**config.mk**
```make
export PLATFORM = ihp-sg13g2
export DESIGN_NAME = apb_master_bridge
export DESIGN_NICKNAME = d
export VERILOG_FILES = /design/src/rtl/apb_master_bridge.sv
export SDC_FILE = /design/constraint.sdc
export NUM_CORES = 1
export LEC_CHECK = 0
export ABC_AREA = 1
export BUFFER_PORTS_ARGS = -buffer_cell sg13g2_buf_2
export CAP_MARGIN = 20
export CORE_ASPECT_RATIO = 0.8
export CORE_MARGIN = 22
export CORE_UTILIZATION = 29
export CTS_BUF_LIST = sg13g2_buf_16
export DETAILED_ROUTE_END_ITERATION = 10
export GPL_ROUTABILITY_DRIVEN = 0
export GPL_TIMING_DRIVEN = 0
export REMOVE_ABC_BUFFERS = 1
export SLEW_MARGIN = 15
export SYNTH_ARGS = -nofsm -noshare
export SYNTH_HDL_FRONTEND = slang
export SYNTH_SLANG_ARGS = --single-unit
```
**constraint.sdc**
```tcl
create_clock -name PCLK -period 2.1 [get_ports PCLK]
set_input_delay 0.21 -clock PCLK [delete_from_list [all_inputs] [get_ports PCLK]]
set_output_delay 0.21 -clock PCLK [all_outputs]
set_load 0.02 [all_outputs]
```
**src/rtl/apb_master_bridge.sv**
```systemverilog
`default_nettype none
// ============================================================================
//  Module      : apb_master_bridge
//  Description : APB initiator. Converts single core-side requests into APB
//                SETUP/ACCESS transfers to NUM_SLAVES peripherals, decodes the
//                target slave from the address, and reports unmapped accesses
//                and PREADY timeouts as error responses.
//  Revision    : 1.0 - initial release
// ============================================================================
module apb_master_bridge #(
   parameter int          NUM_SLAVES  = 4,
   parameter logic [3:0]  BASE_NIBBLE = 4'h1,
   parameter int          TIMEOUT     = 16
) (
   input  logic                       PCLK,
   input  logic                       PRESETn,
   input  logic                       req_valid,
   output logic                       req_ready,
   input  logic                       req_write,
   input  logic [31:0]                req_addr,
   input  logic [31:0]                req_wdata,
   output logic                       rsp_valid,
   output logic [31:0]                rsp_rdata,
   output logic                       rsp_err,
   output logic [31:0]                PADDR,
   output logic                       PWRITE,
   output logic [31:0]                PWDATA,
   output logic                       PENABLE,
   output logic [NUM_SLAVES-1:0]      PSEL,
   input  logic [32*NUM_SLAVES-1:0]   PRDATA,
   input  logic [NUM_SLAVES-1:0]      PREADY
);

   localparam int c_CNT_W = $clog2(TIMEOUT);

   localparam logic [1:0] c_IDLE   = 2'd0;
   localparam logic [1:0] c_SETUP  = 2'd1;
   localparam logic [1:0] c_ACCESS = 2'd2;
   localparam logic [1:0] c_RESP   = 2'd3;

   logic [1:0]             r_state;
   logic [1:0]             w_state_nxt;
   logic [3:0]             r_idx;
   logic                   r_mapped;
   logic [c_CNT_W-1:0]     r_cnt;

   logic [3:0]             w_idx_nxt;
   logic                   w_mapped_nxt;
   logic [c_CNT_W-1:0]     w_cnt_nxt;
   logic [31:0]            w_paddr_nxt;
   logic                   w_pwrite_nxt;
   logic [31:0]            w_pwdata_nxt;
   logic                   w_penable_nxt;
   logic [NUM_SLAVES-1:0]  w_psel_nxt;
   logic                   w_rsp_valid_nxt;
   logic                   w_rsp_err_nxt;
   logic [31:0]            w_rsp_rdata_nxt;

   logic                   w_accept;
   logic [3:0]             w_req_idx;
   logic                   w_req_mapped;
   logic [NUM_SLAVES-1:0]  w_req_onehot;
   logic                   w_ready_sel;
   logic [31:0]            w_prdata_sel;
   logic                   w_timeout;

   assign req_ready    = (r_state == c_IDLE);
   assign w_accept     = req_valid && req_ready;
   assign w_req_idx    = req_addr[15:12];
   assign w_req_mapped = (req_addr[31:28] == BASE_NIBBLE) &&
                         ({1'b0, w_req_idx} < 5'(NUM_SLAVES));
   assign w_req_onehot = NUM_SLAVES'(1) << w_req_idx;
   // Last permitted ACCESS cycle without PREADY
   assign w_timeout    = (r_cnt == c_CNT_W'(TIMEOUT - 1));

   // Pick PREADY/PRDATA of the latched slave only; other slaves are ignored
   always_comb begin
      w_ready_sel  = 1'b0;
      w_prdata_sel = '0;
      for (int k = 0; k < NUM_SLAVES; k++) begin
         if (r_idx == 4'(k)) begin
            w_ready_sel  = PREADY[k];
            w_prdata_sel = PRDATA[32*k +: 32];
         end
      end
   end

   // State and registered outputs; reset drops PSEL/PENABLE immediately
   always_ff @(posedge PCLK or negedge PRESETn) begin
      if (!PRESETn) begin
         r_state   <= c_IDLE;
         r_idx     <= '0;
         r_mapped  <= 1'b0;
         r_cnt     <= '0;
         PADDR     <= '0;
         PWRITE    <= 1'b0;
         PWDATA    <= '0;
         PENABLE   <= 1'b0;
         PSEL      <= '0;
         rsp_valid <= 1'b0;
         rsp_err   <= 1'b0;
         rsp_rdata <= '0;
      end else begin
         r_state   <= w_state_nxt;
         r_idx     <= w_idx_nxt;
         r_mapped  <= w_mapped_nxt;
         r_cnt     <= w_cnt_nxt;
         PADDR     <= w_paddr_nxt;
         PWRITE    <= w_pwrite_nxt;
         PWDATA    <= w_pwdata_nxt;
         PENABLE   <= w_penable_nxt;
         PSEL      <= w_psel_nxt;
         rsp_valid <= w_rsp_valid_nxt;
         rsp_err   <= w_rsp_err_nxt;
         rsp_rdata <= w_rsp_rdata_nxt;
      end
   end

   // Next-state: unmapped requests pass through SETUP without PSEL, then RESP
   always_comb begin
      w_state_nxt = r_state;
      case (r_state)
         c_IDLE:   if (w_accept) w_state_nxt = c_SETUP;
         c_SETUP:  w_state_nxt = r_mapped ? c_ACCESS : c_RESP;
         c_ACCESS: if (w_ready_sel || w_timeout) w_state_nxt = c_RESP;
         c_RESP:   w_state_nxt = c_IDLE;
         default:  w_state_nxt = c_IDLE;
      endcase
   end

   // Next values of the registered APB and response outputs
   always_comb begin
      w_idx_nxt       = r_idx;
      w_mapped_nxt    = r_mapped;
      w_cnt_nxt       = r_cnt;
      w_paddr_nxt     = PADDR;
      w_pwrite_nxt    = PWRITE;
      w_pwdata_nxt    = PWDATA;
      w_penable_nxt   = PENABLE;
      w_psel_nxt      = PSEL;
      w_rsp_valid_nxt = 1'b0;
      w_rsp_err_nxt   = rsp_err;
      w_rsp_rdata_nxt = rsp_rdata;
      case (r_state)
         c_IDLE: begin
            if (w_accept) begin
               w_idx_nxt    = w_req_idx;
               w_mapped_nxt = w_req_mapped;
               w_paddr_nxt  = req_addr;
               w_pwrite_nxt = req_write;
               w_pwdata_nxt = req_wdata;
               w_psel_nxt   = w_req_mapped ? w_req_onehot : '0;
            end
         end
         c_SETUP: begin
            if (r_mapped) begin
               w_penable_nxt = 1'b1;
               w_cnt_nxt     = '0;
            end else begin
               w_rsp_valid_nxt = 1'b1;
               w_rsp_err_nxt   = 1'b1;
               w_rsp_rdata_nxt = '0;
            end
         end
         c_ACCESS: begin
            if (w_ready_sel) begin
               w_psel_nxt      = '0;
               w_penable_nxt   = 1'b0;
               w_rsp_valid_nxt = 1'b1;
               w_rsp_err_nxt   = 1'b0;
               w_rsp_rdata_nxt = PWRITE ? 32'h0 : w_prdata_sel;
            end else if (w_timeout) begin
               w_psel_nxt      = '0;
               w_penable_nxt   = 1'b0;
               w_rsp_valid_nxt = 1'b1;
               w_rsp_err_nxt   = 1'b1;
               w_rsp_rdata_nxt = '0;
            end else begin
               w_cnt_nxt = r_cnt + 1'b1;
            end
         end
         default: ;
      endcase
   end

endmodule
`default_nettype wire

```
# Word level (Yosys, flattened, before mapping)
# Cells that the tools add are included.
[op_classes]
mux = 38
addsub = 1
magnitude_cmp = 1
eq_ne = 15
reduce_logical = 13
shifts = 1
[ops]
columns = ["operator", "count"]
rows = [
  ["$mux 32", 8],
  ["$pmux 32 s2", 1],
  ["$mux 4", 7],
  ["$pmux 4 s2", 2],
  ["$mux 1", 14],
  ["$ne 2x2->1 const B", 5],
  ["$reduce_and 3->1", 3],
  ["$eq 4x1->1 const B", 2],
  ["$eq 4x2->1 const B", 2],
  ["$pmux 2 s4", 1],
  ["$pmux 1 s2", 3],
  ["$add 4x1->4 const B", 1],
  ["$eq 2x2->1 const B", 2],
  ["$eq 4x4->1 const B", 1],
  ["$logic_not 4->1", 1],
  ["$lt 4x3->1 const B", 1],
  ["$mux 2", 2],
  ["$reduce_and 2->1", 2],
  ["$reduce_and 4->1", 1],
  ["$reduce_bool 2->1", 2],
  ["$shl 1x4->4 const A", 1],
  ["$ne 3x3->1 const B", 1],
  ["$eq 2x1->1 const B", 1],
  ["$logic_and 1x1->1", 2],
  ["3 further kinds", 3],
]
[totals]
register_bits = 115
elab_cells = 81
output_inout_bits = 105
inputBits = 200

# Logic depth before layout (Yosys ltp)
# Gate-level depths: netlist (run 1).
[depth]
ltp_word = 8
mapped_depth = 10
ltp_nobuf = 9

# Worst setup path before layout (run 1)
# No wires, ideal clock.
[synth_path]
kind = "register to register"
start = "register PADDR[14] (netlist name)"
end = "register rsp_rdata[19]"
slack_ns = 1.014
setup_time_ns = 0.118
period_less_slack_ns = 1.086
required_time_ns = 1.982
path_buffers = 2
stages_incl_launch_ff = 11
t_arrival_ns = 0.968
path_cell_list = "dfrbpq_1 nor2_2 nand4_1 nand2_1 nor2_2 nand2_2 nand2_2 buf_8 buf_16 nand2_2 nand2_2"
[synth_lines]
columns = ["item", "line_no", "text"]
rows = [
  ["to (signal assigned)", "115", "rsp_rdata <= w_rsp_rdata_nxt;"],
  ["to (decl)", "23", "output logic [31:0] rsp_rdata,"],
]

==> impl_metrics.json, run 1 <==
{
  "run_status": "finished with violations",
  "violations": "max-fanout violations",
  "die_x_um": 255,
  "drv_fanout": 1,
  "synth_top_cell_by_area": "dfrbpq_1",
  "holdCritPathClass": "in -> reg",
  "crit_family": "buffers and inverters",
  "cts_tree": "done",
  "ant_nets": 0,
  "synth_warnings": 1,
  "route.vias.total": 5115,
  "fillCellCount": 2235,
  "dr.pass1.iters": 4,
  "ios": 305,
  "core_mm2": 0.0350,
  "start_kind": "flop",
  "final_hold_viol_count": 0,
  "synth_top_area_share_pct": 52.7,
  "drc": 0,
  "synth_area_mm2": 0.0103,
  "pwr_density_cell_mw_per_mm2": 633,
  "worstMarginPinSlew_ns": 0.269,
  "synth_area_per_cell_um2": 17.9,
  "drv_cap": 0,
  "synth_ff_type": "dfrbpq_1",
  "diodes": 0,
  "critPathCaptureType": "flop",
  "netlist_instances": 576,
  "slew_headroom_pct": 89.3,
  "grt_pass1_wl_mm": 45.7,
  "areaGrowthSynthToFinish_pct": 34.7,
  "critical_path_class": "reg -> reg",
  "antenna_found_initial": 0,
  "timing.fmax_mhz": 523,
  "power.internal_mw": 6.22,
  "root_buffer": "buf_16",
  "power.leakage_nw": 1410,
  "finalSetupViolations": 0,
  "crit_chain": "nor2_2 -> nand3_1 -> buf_2 -> inv_4 -> buf_1 -> buf_1 -> buf_1 -> a21oi_1 -> nand2_1 -> nand3_1 -> nand2_2",
  "hpwlAfterDp_mm": 27.8,
  "grt_pass1_vias": 5619,
  "nets": 1140,
  "seqPwrFrac_pct": 46.9,
  "cts_hold_buffers": 0,
  "io_buffers": 304,
  "grt_overflow": 0,
  "post_drt_wl_per_cell_um": 34.6,
  "vdd_drop_max_mv": 7.75,
  "clockBufferDepth": 2,
  "multi_input_area_mm2": 0.00425,
  "dieHeight_um": 213,
  "initial_utilization_pct": 29.4,
  "cp_data_required_time_ns": 2.20,
  "synth_comb_area_leader": "simple AND/OR/NAND/NOR gates",
  "p_clk_share_pct": 20.3,
  "htree_levels": 4,
  "fin_crit_ns": 1.91,
  "ys_seq_area_share_pct": 52.7,
  "vias_per_cell": 5.45,
  "synthSimpleGateAreaFrac_pct": 24.2,
  "fin_worst_skew_ns": 0.00540,
  "placed_cell_area_mm2": 0.0131,
  "dr.first_iter.drc_count": 142,
  "fin_crit_sh_pct": 91.0,
  "numCtsBuffers": 17,
  "arrival_ns": 2.01,
  "final_util_pct": 39.7,
  "synthTopCellsByArea": "dfrbpq_1 53%, mux2_1 10%, nand2_2 6.2%",
  "synth_compound_area_share_pct": 6.53,
  "critPathBufInv": 5,
  "postRouteWirelength_mm": 32.5,
  "fin_area_mm2": 0.0139,
  "synth.area.mux_share_pct": 10.6,
  "netlist-cell-type-count": 23,
  "rsz0062_at_grt": "false",
  "synth_common_cells": "111 x dfrbpq_1, 77 x nand2_1, 70 x nor2b_1",
  "finalPower_mw": 8.80,
  "clock-sinks": 111,
  "seqCellArea_mm2": 0.00544,
  "insertion_delay_ns": 0.22,
  "ys_ff_latch": 111,
  "combPwrFrac_pct": 32.8,
  "slew_viol_final": 0,
  "grt_max_degree": 17,
  "slowest_delay_ns": 0.23,
  "p_sw_mw": 2.58,
  "yosys.area_share.xor_xnor_pct": 0,
  "worst_path_max_delay_cell": "buf_1",
  "switching_share_pct": 29.4,
  "layout-drive-gt1-share_pct": 42.1,
  "critPathMostFrequentCell": "buf_1",
  "synth.most_common_cell": "dfrbpq_1",
  "grt_usage_pct": 7.80,
  "fin_hold_ws_ns": 0.170,
  "row_count": 44,
  "path_clk_slew_ns": 0.03,
  "die_area_mm2": 0.0542,
  "tap_cells": 0,
  "cp_max_fo": 8
}
## flip-flops by register name, indices dropped and copies added, names as in the netlist
name,cells
rsp_rdata,32
PSEL,4
PENABLE,1
r_mapped,1
rsp_err,1
r_state,2
r_cnt,4
rsp_valid,1
PWRITE,1
PADDR,32
PWDATA,32
## placed cells by master, fill, tap and decap left out
master	synthesis	routed
buf_2	4	306
dfrbpq_1	111	111
nand2_1	77	77
nor2b_1	70	70
buf_1	12	70
a21oi_1	66	66
nand2_2	59	59
mux2_1	59	59
nand3_1	45	45
nor2_1	17	17
buf_16	3	17
inv_1	15	16
o21ai_1	5	5
nor2_2	4	4
nand4_1	4	4
inv_4	3	3
nor3_1	3	3
inv_2	2	2
a21oi_2	2	2
nand2b_1	1	1
mux2_2	1	1
buf_4	8	1
## worst paths after layout
kind / slack [ns] / end / start / cells past startpoint
worst max-delay path: 0.19 / rsp_rdata[4]$_DFFE_PN0P_ / PADDR[14]$_DFFE_PN0P_ / 11
worst min-delay path: 0.17 / PWRITE$_DFFE_PN0P_ / req_write / 3
worst max register to register: 0.19 / rsp_rdata[4]$_DFFE_PN0P_ / PADDR[14]$_DFFE_PN0P_ / 11
worst min register to register: 0.28 / rsp_rdata[20]$_DFFE_PN0P_ / rsp_rdata[20]$_DFFE_PN0P_ / 2
max in group asynchronous: 1.14 / r_cnt[0]$_DFFE_PN0P_ / PRESETn / 4
min in group asynchronous: 0.34 / PADDR[29]$_DFFE_PN0P_ / PRESETn / 2
## timing repair
action	4_1_cts	5_1_grt
setup buffers	0	5
hold endpoints to repair	0	0
endpoints found under the setup margin	4	17
resized for setup	1	1
pin swaps	0	2
## layer usage
| metal | share of wire, % | up-vias | GRT usage (%) | routed length (um) |
|---|---|---|---|---|
| Metal5 | 0 | - | 0 | 0 |
| Metal4 | 1.2 | 0 | 0 | 404 |
| Metal3 | 45 | 48 | 12.7 | 14500 |
| Metal2 | 54 | 2345 | 19.2 | 17600 |
| Metal1 | - | 2722 | - | - |
## power by group through the flow
stage	Clock, mW	Combinational [mW]	Sequential, mW
after floorplan	0	1.32	4.48
after global placement	0	2.90	4.13
after detailed placement	0	2.93	4.15
after CTS	1.83	2.93	4.13
after global routing	1.90	3.17	4.19
final	1.79	2.89	4.12
## worst min-delay path, cell delays in order
cell     delay [ns]
buf_2          0.06
nor2_1         0.05
a21oi_1        0.03
## kinds of logic after synthesis
kind of cell | Yosys count
AND/OR/NAND/NOR | 280
buffers and inverters | 52
AO/OA/AOI/OAI | 73
multiplexers | 60
flip-flops | 111
## metrics by stage
stage	setup slack [ns]	setup TNS [ns]	std cells
6_report	0.190	0	939
5_1_grt	0.0233	0	939
4_1_cts	0.0493	0	934
3_5_place_dp	-0.00789	-0.00789	916
3_3_place_gp	-0.857	-57.76	848
2_1_floorplan	-0.316	-16.44	544
## cell type report
class | count | area share, %
clock buffer | 17 | 5.55
clock inverter | 1 | 0.0392
inverter | 20 | 0.927
multi-input combinational | 413 | 30.6
sequential | 111 | 39.1
timing repair buffer | 377 | 23.7
Note: power is estimated with default switching activity, not from simulation.
==> run 2, diff against run 1 <==
--- a/config.mk
+++ b/config.mk
@@ -5,7 +5,6 @@
 export SDC_FILE = /design/constraint.sdc
 export NUM_CORES = 1
 export LEC_CHECK = 0
-export ABC_AREA = 1
 export BUFFER_PORTS_ARGS = -buffer_cell sg13g2_buf_2
 export CAP_MARGIN = 20
 export CORE_ASPECT_RATIO = 0.8
==> impl_metrics.json, run 2 <==
{
  "slew_headroom_pct": 86.2,
  "fin_crit_sh_pct": 91.9,
  "post_drt_wl_per_cell_um": 37.1,
  "nets": 974,
  "layout_commonest_cell": "buf_2",
  "synth_ff_type": "dfrbpq_1",
  "top_regs": "PADDR x32, PWDATA x32, rsp_rdata x32",
  "synth_compound_area_share_pct": 8.18,
  "post_cts_resized": 2,
  "cp_max_fo": 8,
  "critical_path_class": "reg -> reg",
  "holdCritPathClass": "in -> reg",
  "cp_data_required_time_ns": 2.20,
  "ys_seq_area_share_pct": 54.8,
  "ys_ff_latch": 111,
  "grt_pass1_wl_mm": 40.4,
  "start_kind": "flop",
  "row_count": 43,
  "ios": 305,
  "grt_overflow": 0,
  "drc": 0,
  "synthSimpleGateAreaFrac_pct": 7.40,
  "dr.pass1.iters": 4,
  "grt_max_degree": 17,
  "rsz0062_at_grt": "false",
  "io_buffers": 304,
  "critPathCaptureType": "flop",
  "clock-sinks": 111,
  "synthTopCellsByArea": "dfrbpq_1 55%, mux2_1 19%, mux4_1 4.6%",
  "seqCellArea_mm2": 0.00544,
  "cts_tree": "done",
  "fin_worst_skew_ns": 0.00409,
  "run_status": "finished with violations",
  "finalNonFillerCells": 773,
  "final_hold_viol_count": 0,
  "synth_area_per_cell_um2": 23.6,
  "yosys.area_share.xor_xnor_pct": 0.146,
  "place_inst": 756,
  "worst_path_max_delay_cell": "dfrbpq_1",
  "ant_nets": 0,
  "worstMarginPinSlew_ns": 0.345,
  "diodes": 0,
  "synth_warnings": 1,
  "fillCellCount": 2050,
  "areaGrowthSynthToFinish_pct": 34.7,
  "layout-drive-gt1-share_pct": 42.8,
  "htree_levels": 4,
  "vias_per_cell": 5.76,
  "netlist_instances": 421,
  "cts_hold_buffers": 0,
  "fin_crit_ns": 1.93,
  "slowest_delay_ns": 0.25,
  "synth_area_mm2": 0.00993,
  "tap_cells": 0,
  "power.leakage_nw": 1360,
  "numCtsBuffers": 17,
  "violations": "max-fanout violations",
  "pwr_density_cell_mw_per_mm2": 687,
  "die_area_mm2": 0.0526,
  "crit_family": "buffers and inverters",
  "dr.first_iter.drc_count": 128,
  "die_x_um": 251,
  "timing.fmax_mhz": 518,
  "slew_viol_final": 0,
  "synth.most_common_cell": "dfrbpq_1",
  "finalPower_mw": 9.19,
  "finalSetupViolations": 0,
  "insertion_delay_ns": 0.22,
  "critPathMostFrequentCell": "buf_1",
  "hpwlAfterDp_mm": 24.5,
  "metal2_length_mm": 16.7,
  "synth_top_area_share_pct": 54.8,
  "multi_input_area_mm2": 0.00392,
  "drv_fanout": 1,
  "postCtsSetupRepairBufs": 0,
  "grt_usage_pct": 7.06,
  "crit_chain": "buf_1 -> buf_1 -> mux2_1 -> and2_2 -> nor3_2 -> a21o_2 -> buf_1 -> buf_1 -> a21o_1",
  "initial_utilization_pct": 29.6,
  "vdd_drop_max_mv": 7.65,
  "root_buffer": "buf_16",
  "clockBufferDepth": 2,
  "fin_hold_ws_ns": 0.185,
  "postRouteWirelength_mm": 28.7,
  "grt_pass1_vias": 4928,
  "wl_metal3_mm": 11.8,
  "arrival_ns": 2.03,
  "path_clk_slew_ns": 0.03,
  "route.vias.total": 4452,
  "dieHeight_um": 209,
  "core_mm2": 0.0335,
  "dr_wl_metal4_um": 246,
  "synth_comb_area_leader": "multiplexers",
  "critPathBufInv": 4,
  "netlist-cell-type-count": 31,
  "drv_cap": 0,
  "synth_common_cells": "111 x dfrbpq_1, 105 x mux2_1, 36 x a21o_1",
  "mostFrequentLayoutCells": "306 x buf_2, 110 x dfrbpq_1, 105 x mux2_1",
  "synth_top_cell_by_area": "dfrbpq_1",
  "synth.area.mux_share_pct": 23.8,
  "antenna_found_initial": 0
}
-- run 2: per-stage QoR --
step           utilization (%)  setup slack, ns  setup TNS [ns]  area [um2]
3_5_place_dp              37.6           -0.186           -4.15       12600
6_report                  39.9            0.171               0       13400
4_1_cts                   39.9           0.0654               0       13400
2_1_floorplan                -           -0.305          -27.68        9390
3_3_place_gp              36.2            -1.30         -107.81       12200
5_1_grt                   39.9          0.00152               0       13400
-- run 2: logic make-up (layout without fill, tap and decap cells) --
group | count (synthesis) | after routing
and+or+nand+nor | 85 | 85
DFF | 111 | 111
AOI/OAI and AO/OA | 70 | 70
muxes | 117 | 117
buffers and inverters | 37 | 389
xor gates and xnor gates | 1 | 1
-- run 2: cell type report --
class	instances	share of cell area, %
flip-flops and latches	111	40.7
multi-input cells	273	29.3
repair buffers	365	24.0
clock buffers	17	5.76
inverters	6	0.244
clock inverters	1	0.0407
-- run 2: worst paths after layout --
kind                            cells past startpoint  slack [ns]                 startpoint                         to
worst max register to register                      9        0.17      PADDR[12]$_DFFE_PN0P_  rsp_rdata[11]$_DFFE_PN0P_
worst min register to register                      1        0.31  rsp_rdata[31]$_DFFE_PN0P_  rsp_rdata[31]$_DFFE_PN0P_
max in group asynchronous                           6        0.79                    PRESETn       r_mapped$_DFFE_PN0P_
worst max-delay path                                9        0.17      PADDR[12]$_DFFE_PN0P_  rsp_rdata[11]$_DFFE_PN0P_
worst min-delay path                                2        0.18                req_addr[7]       PADDR[7]$_DFFE_PN0P_
min in group asynchronous                           3        0.50                    PRESETn   rsp_rdata[3]$_DFFE_PN0P_
-- run 2: metal layers --
metal   share of wire [%]  global-route usage, %
Metal2                 58                   18.4
Metal3                 41                   10.6
Metal4               0.86                      0
Metal5                  0                      0
-- run 2: report_power, final --
| group | switching [mW] | internal (mW) |
|---|---|---|
| sequential | 0.296 | 3.97 |
| combinational | 1.57 | 1.57 |
| clock | 0.609 | 1.17 |
| total | 2.48 | 6.71 |
==> run 3, diff against run 2 <==
--- a/config.mk
+++ b/config.mk
@@ -8,7 +8,6 @@
 export BUFFER_PORTS_ARGS = -buffer_cell sg13g2_buf_2
 export CAP_MARGIN = 20
 export CORE_ASPECT_RATIO = 0.8
-export CORE_MARGIN = 22
 export CORE_UTILIZATION = 29
 export CTS_BUF_LIST = sg13g2_buf_16
 export DETAILED_ROUTE_END_ITERATION = 10
==> impl_metrics.json, run 3 (synthesized netlist as in run 2, its figures left out) <==
{
  "die_x_um": 242,
  "slew_viol_final": 0,
  "top_regs": "PADDR x32, PWDATA x32, rsp_rdata x32",
  "dieHeight_um": 200,
  "hpwlAfterDp_mm": 23.2,
  "fin_crit_ns": 1.92,
  "worst_path_max_delay_cell": "dfrbpq_1",
  "pwr_density_cell_mw_per_mm2": 686,
  "antenna_found_initial": 0,
  "drc": 0,
  "areaGrowthSynthToFinish_pct": 34.8,
  "p_sw_mw": 2.46,
  "ant_nets": 0,
  "critPathMostFrequentCell": "buf_1",
  "htree_levels": 4,
  "setup_ws_ns": 0.180,
  "p_clk_share_pct": 19.3,
  "combPwrFrac_pct": 34.5,
  "start_kind": "flop",
  "vdd_drop_max_mv": 10.4,
  "grt_max_degree": 17,
  "postCtsSetupRepairBufs": 0,
  "vias_per_cell": 5.80,
  "crit_chain": "buf_4 -> nor3_2 -> buf_1 -> and2_2 -> nor3_2 -> a21o_2 -> buf_1 -> buf_2 -> buf_1 -> a21o_1",
  "io_buffers": 304,
  "diodes": 0,
  "timing.fmax_mhz": 521,
  "holdCritPathClass": "in -> reg",
  "dr.first_iter.drc_count": 167,
  "grt_pass1_wl_mm": 38.8,
  "slowest_delay_ns": 0.29,
  "run_status": "finished with violations",
  "core_mm2": 0.0335,
  "finalSetupViolations": 0,
  "layout_commonest_cell": "buf_2",
  "crit_family": "buffers and inverters",
  "critPathCaptureType": "flop",
  "power.leakage_nw": 1350,
  "drv_cap": 0,
  "row_count": 43,
  "post_drt_wl_per_cell_um": 35.4,
  "grt_pass1_vias": 4934,
  "power.internal_mw": 6.72,
  "die_area_mm2": 0.0485,
  "postRouteWirelength_mm": 27.4,
  "slew_headroom_pct": 87.4,
  "critPathBufInv": 5,
  "wl_metal3_mm": 11.3,
  "layout-drive-gt1-share_pct": 42.9,
  "numCtsBuffers": 17,
  "switching_share_pct": 26.8,
  "grt_usage_pct": 7.25,
  "drv_fanout": 1,
  "clockBufferDepth": 2,
  "grt_overflow": 0,
  "cts_tree": "done",
  "cp_data_required_time_ns": 2.20,
  "violations": "max-fanout violations",
  "clock-sinks": 111,
  "initial_utilization_pct": 29.6,
  "cp_max_fo": 8,
  "insertion_delay_ns": 0.22,
  "critical_path_class": "reg -> reg",
  "fin_worst_skew_ns": 0.00437,
  "root_buffer": "buf_16",
  "fin_crit_sh_pct": 91.4,
  "route.vias.total": 4483,
  "final_hold_viol_count": 0,
  "nets": 974,
  "path_clk_slew_ns": 0.03,
  "arrival_ns": 2.02,
  "post-place-ws_ns": -0.180,
  "rsz0062_at_grt": "false",
  "fin_hold_ws_ns": 0.186,
  "tap_cells": 0,
  "worstMarginPinSlew_ns": 0.317,
  "seqPwrFrac_pct": 46.3,
  "dr_wl_metal4_um": 273,
  "ios": 305,
  "dr.pass1.iters": 4,
  "metal2_length_mm": 15.8,
  "mostFrequentLayoutCells": "307 x buf_2, 111 x dfrbpq_1, 105 x mux2_1"
}
==> run 3: repair_timing <==
action,in CTS,in global routing
pin swaps,0,0
hold buffers,0,0
resized for setup,2,3
endpoints found under the setup margin,16,15
==> run 3: final timing paths <==
check | end | start | depth (start not counted) | slack (ns)
max in group asynchronous | PADDR[13]$_DFFE_PN0P_ | PRESETn | 5 | 0.86
setup reg to reg | rsp_rdata[11]$_DFFE_PN0P_ | PADDR[13]$_DFFE_PN0P_ | 10 | 0.18
hold / removal | PWDATA[12]$_DFFE_PN0P_ | req_wdata[12] | 2 | 0.19
min in group asynchronous | rsp_rdata[8]$_DFFE_PN0P_ | PRESETn | 2 | 0.35
hold reg to reg | rsp_rdata[5]$_DFFE_PN0P_ | rsp_rdata[5]$_DFFE_PN0P_ | 1 | 0.31
setup / recovery | rsp_rdata[11]$_DFFE_PN0P_ | PADDR[13]$_DFFE_PN0P_ | 10 | 0.18
==> run 3: power groups by stage <==
stage | clock (mW) | combinational, mW | sequential (mW)
floorplan | 0 | 1.54 | 4.77
global route | 1.87 | 3.41 | 4.31
global placement | 0 | 3.09 | 4.44
CTS | 1.81 | 3.20 | 4.26
finish | 1.77 | 3.16 | 4.25
detailed placement | 0 | 3.21 | 4.26
==> run 3: worst reg2reg max path, delay by kind of cell (launching register included) <==
family | cells | stage delay (ns)
buffers and inverters | 5 | 0.89
and+or+nand+nor | 3 | 0.36
DFF | 1 | 0.29
AOI/OAI and AO/OA | 2 | 0.27
==> run 3: cell type report <==
class                           count  area, um2
Fill cell                        2075      20200
Inverter                            6       32.7
Sequential cell                   111       5440
Timing Repair Buffer              365       3210
Clock buffer                       17        771
Clock inverter                      1       5.44
Multi-Input combinational cell    273       3920
==> run 3: routing by layer <==
metal	track usage [%]	share of wire, %
Metal4	0	1.0
Metal2	18.8	58
Metal5	0	0
Metal3	11.1	41
==> run 3: stage by stage <==
step                area (um2)  util (%)  cells  TNS, ns  power (mW)
finish                   13400      39.9    773        0        9.18
detailed placement       12600      37.6    756    -2.53        7.47
CTS                      13400      39.9    773        0        9.27
global route             13400      39.9    773        0        9.59
floorplan                 9390         -    390   -27.68        6.31
global placement         12200      36.2    694   -97.65        7.54
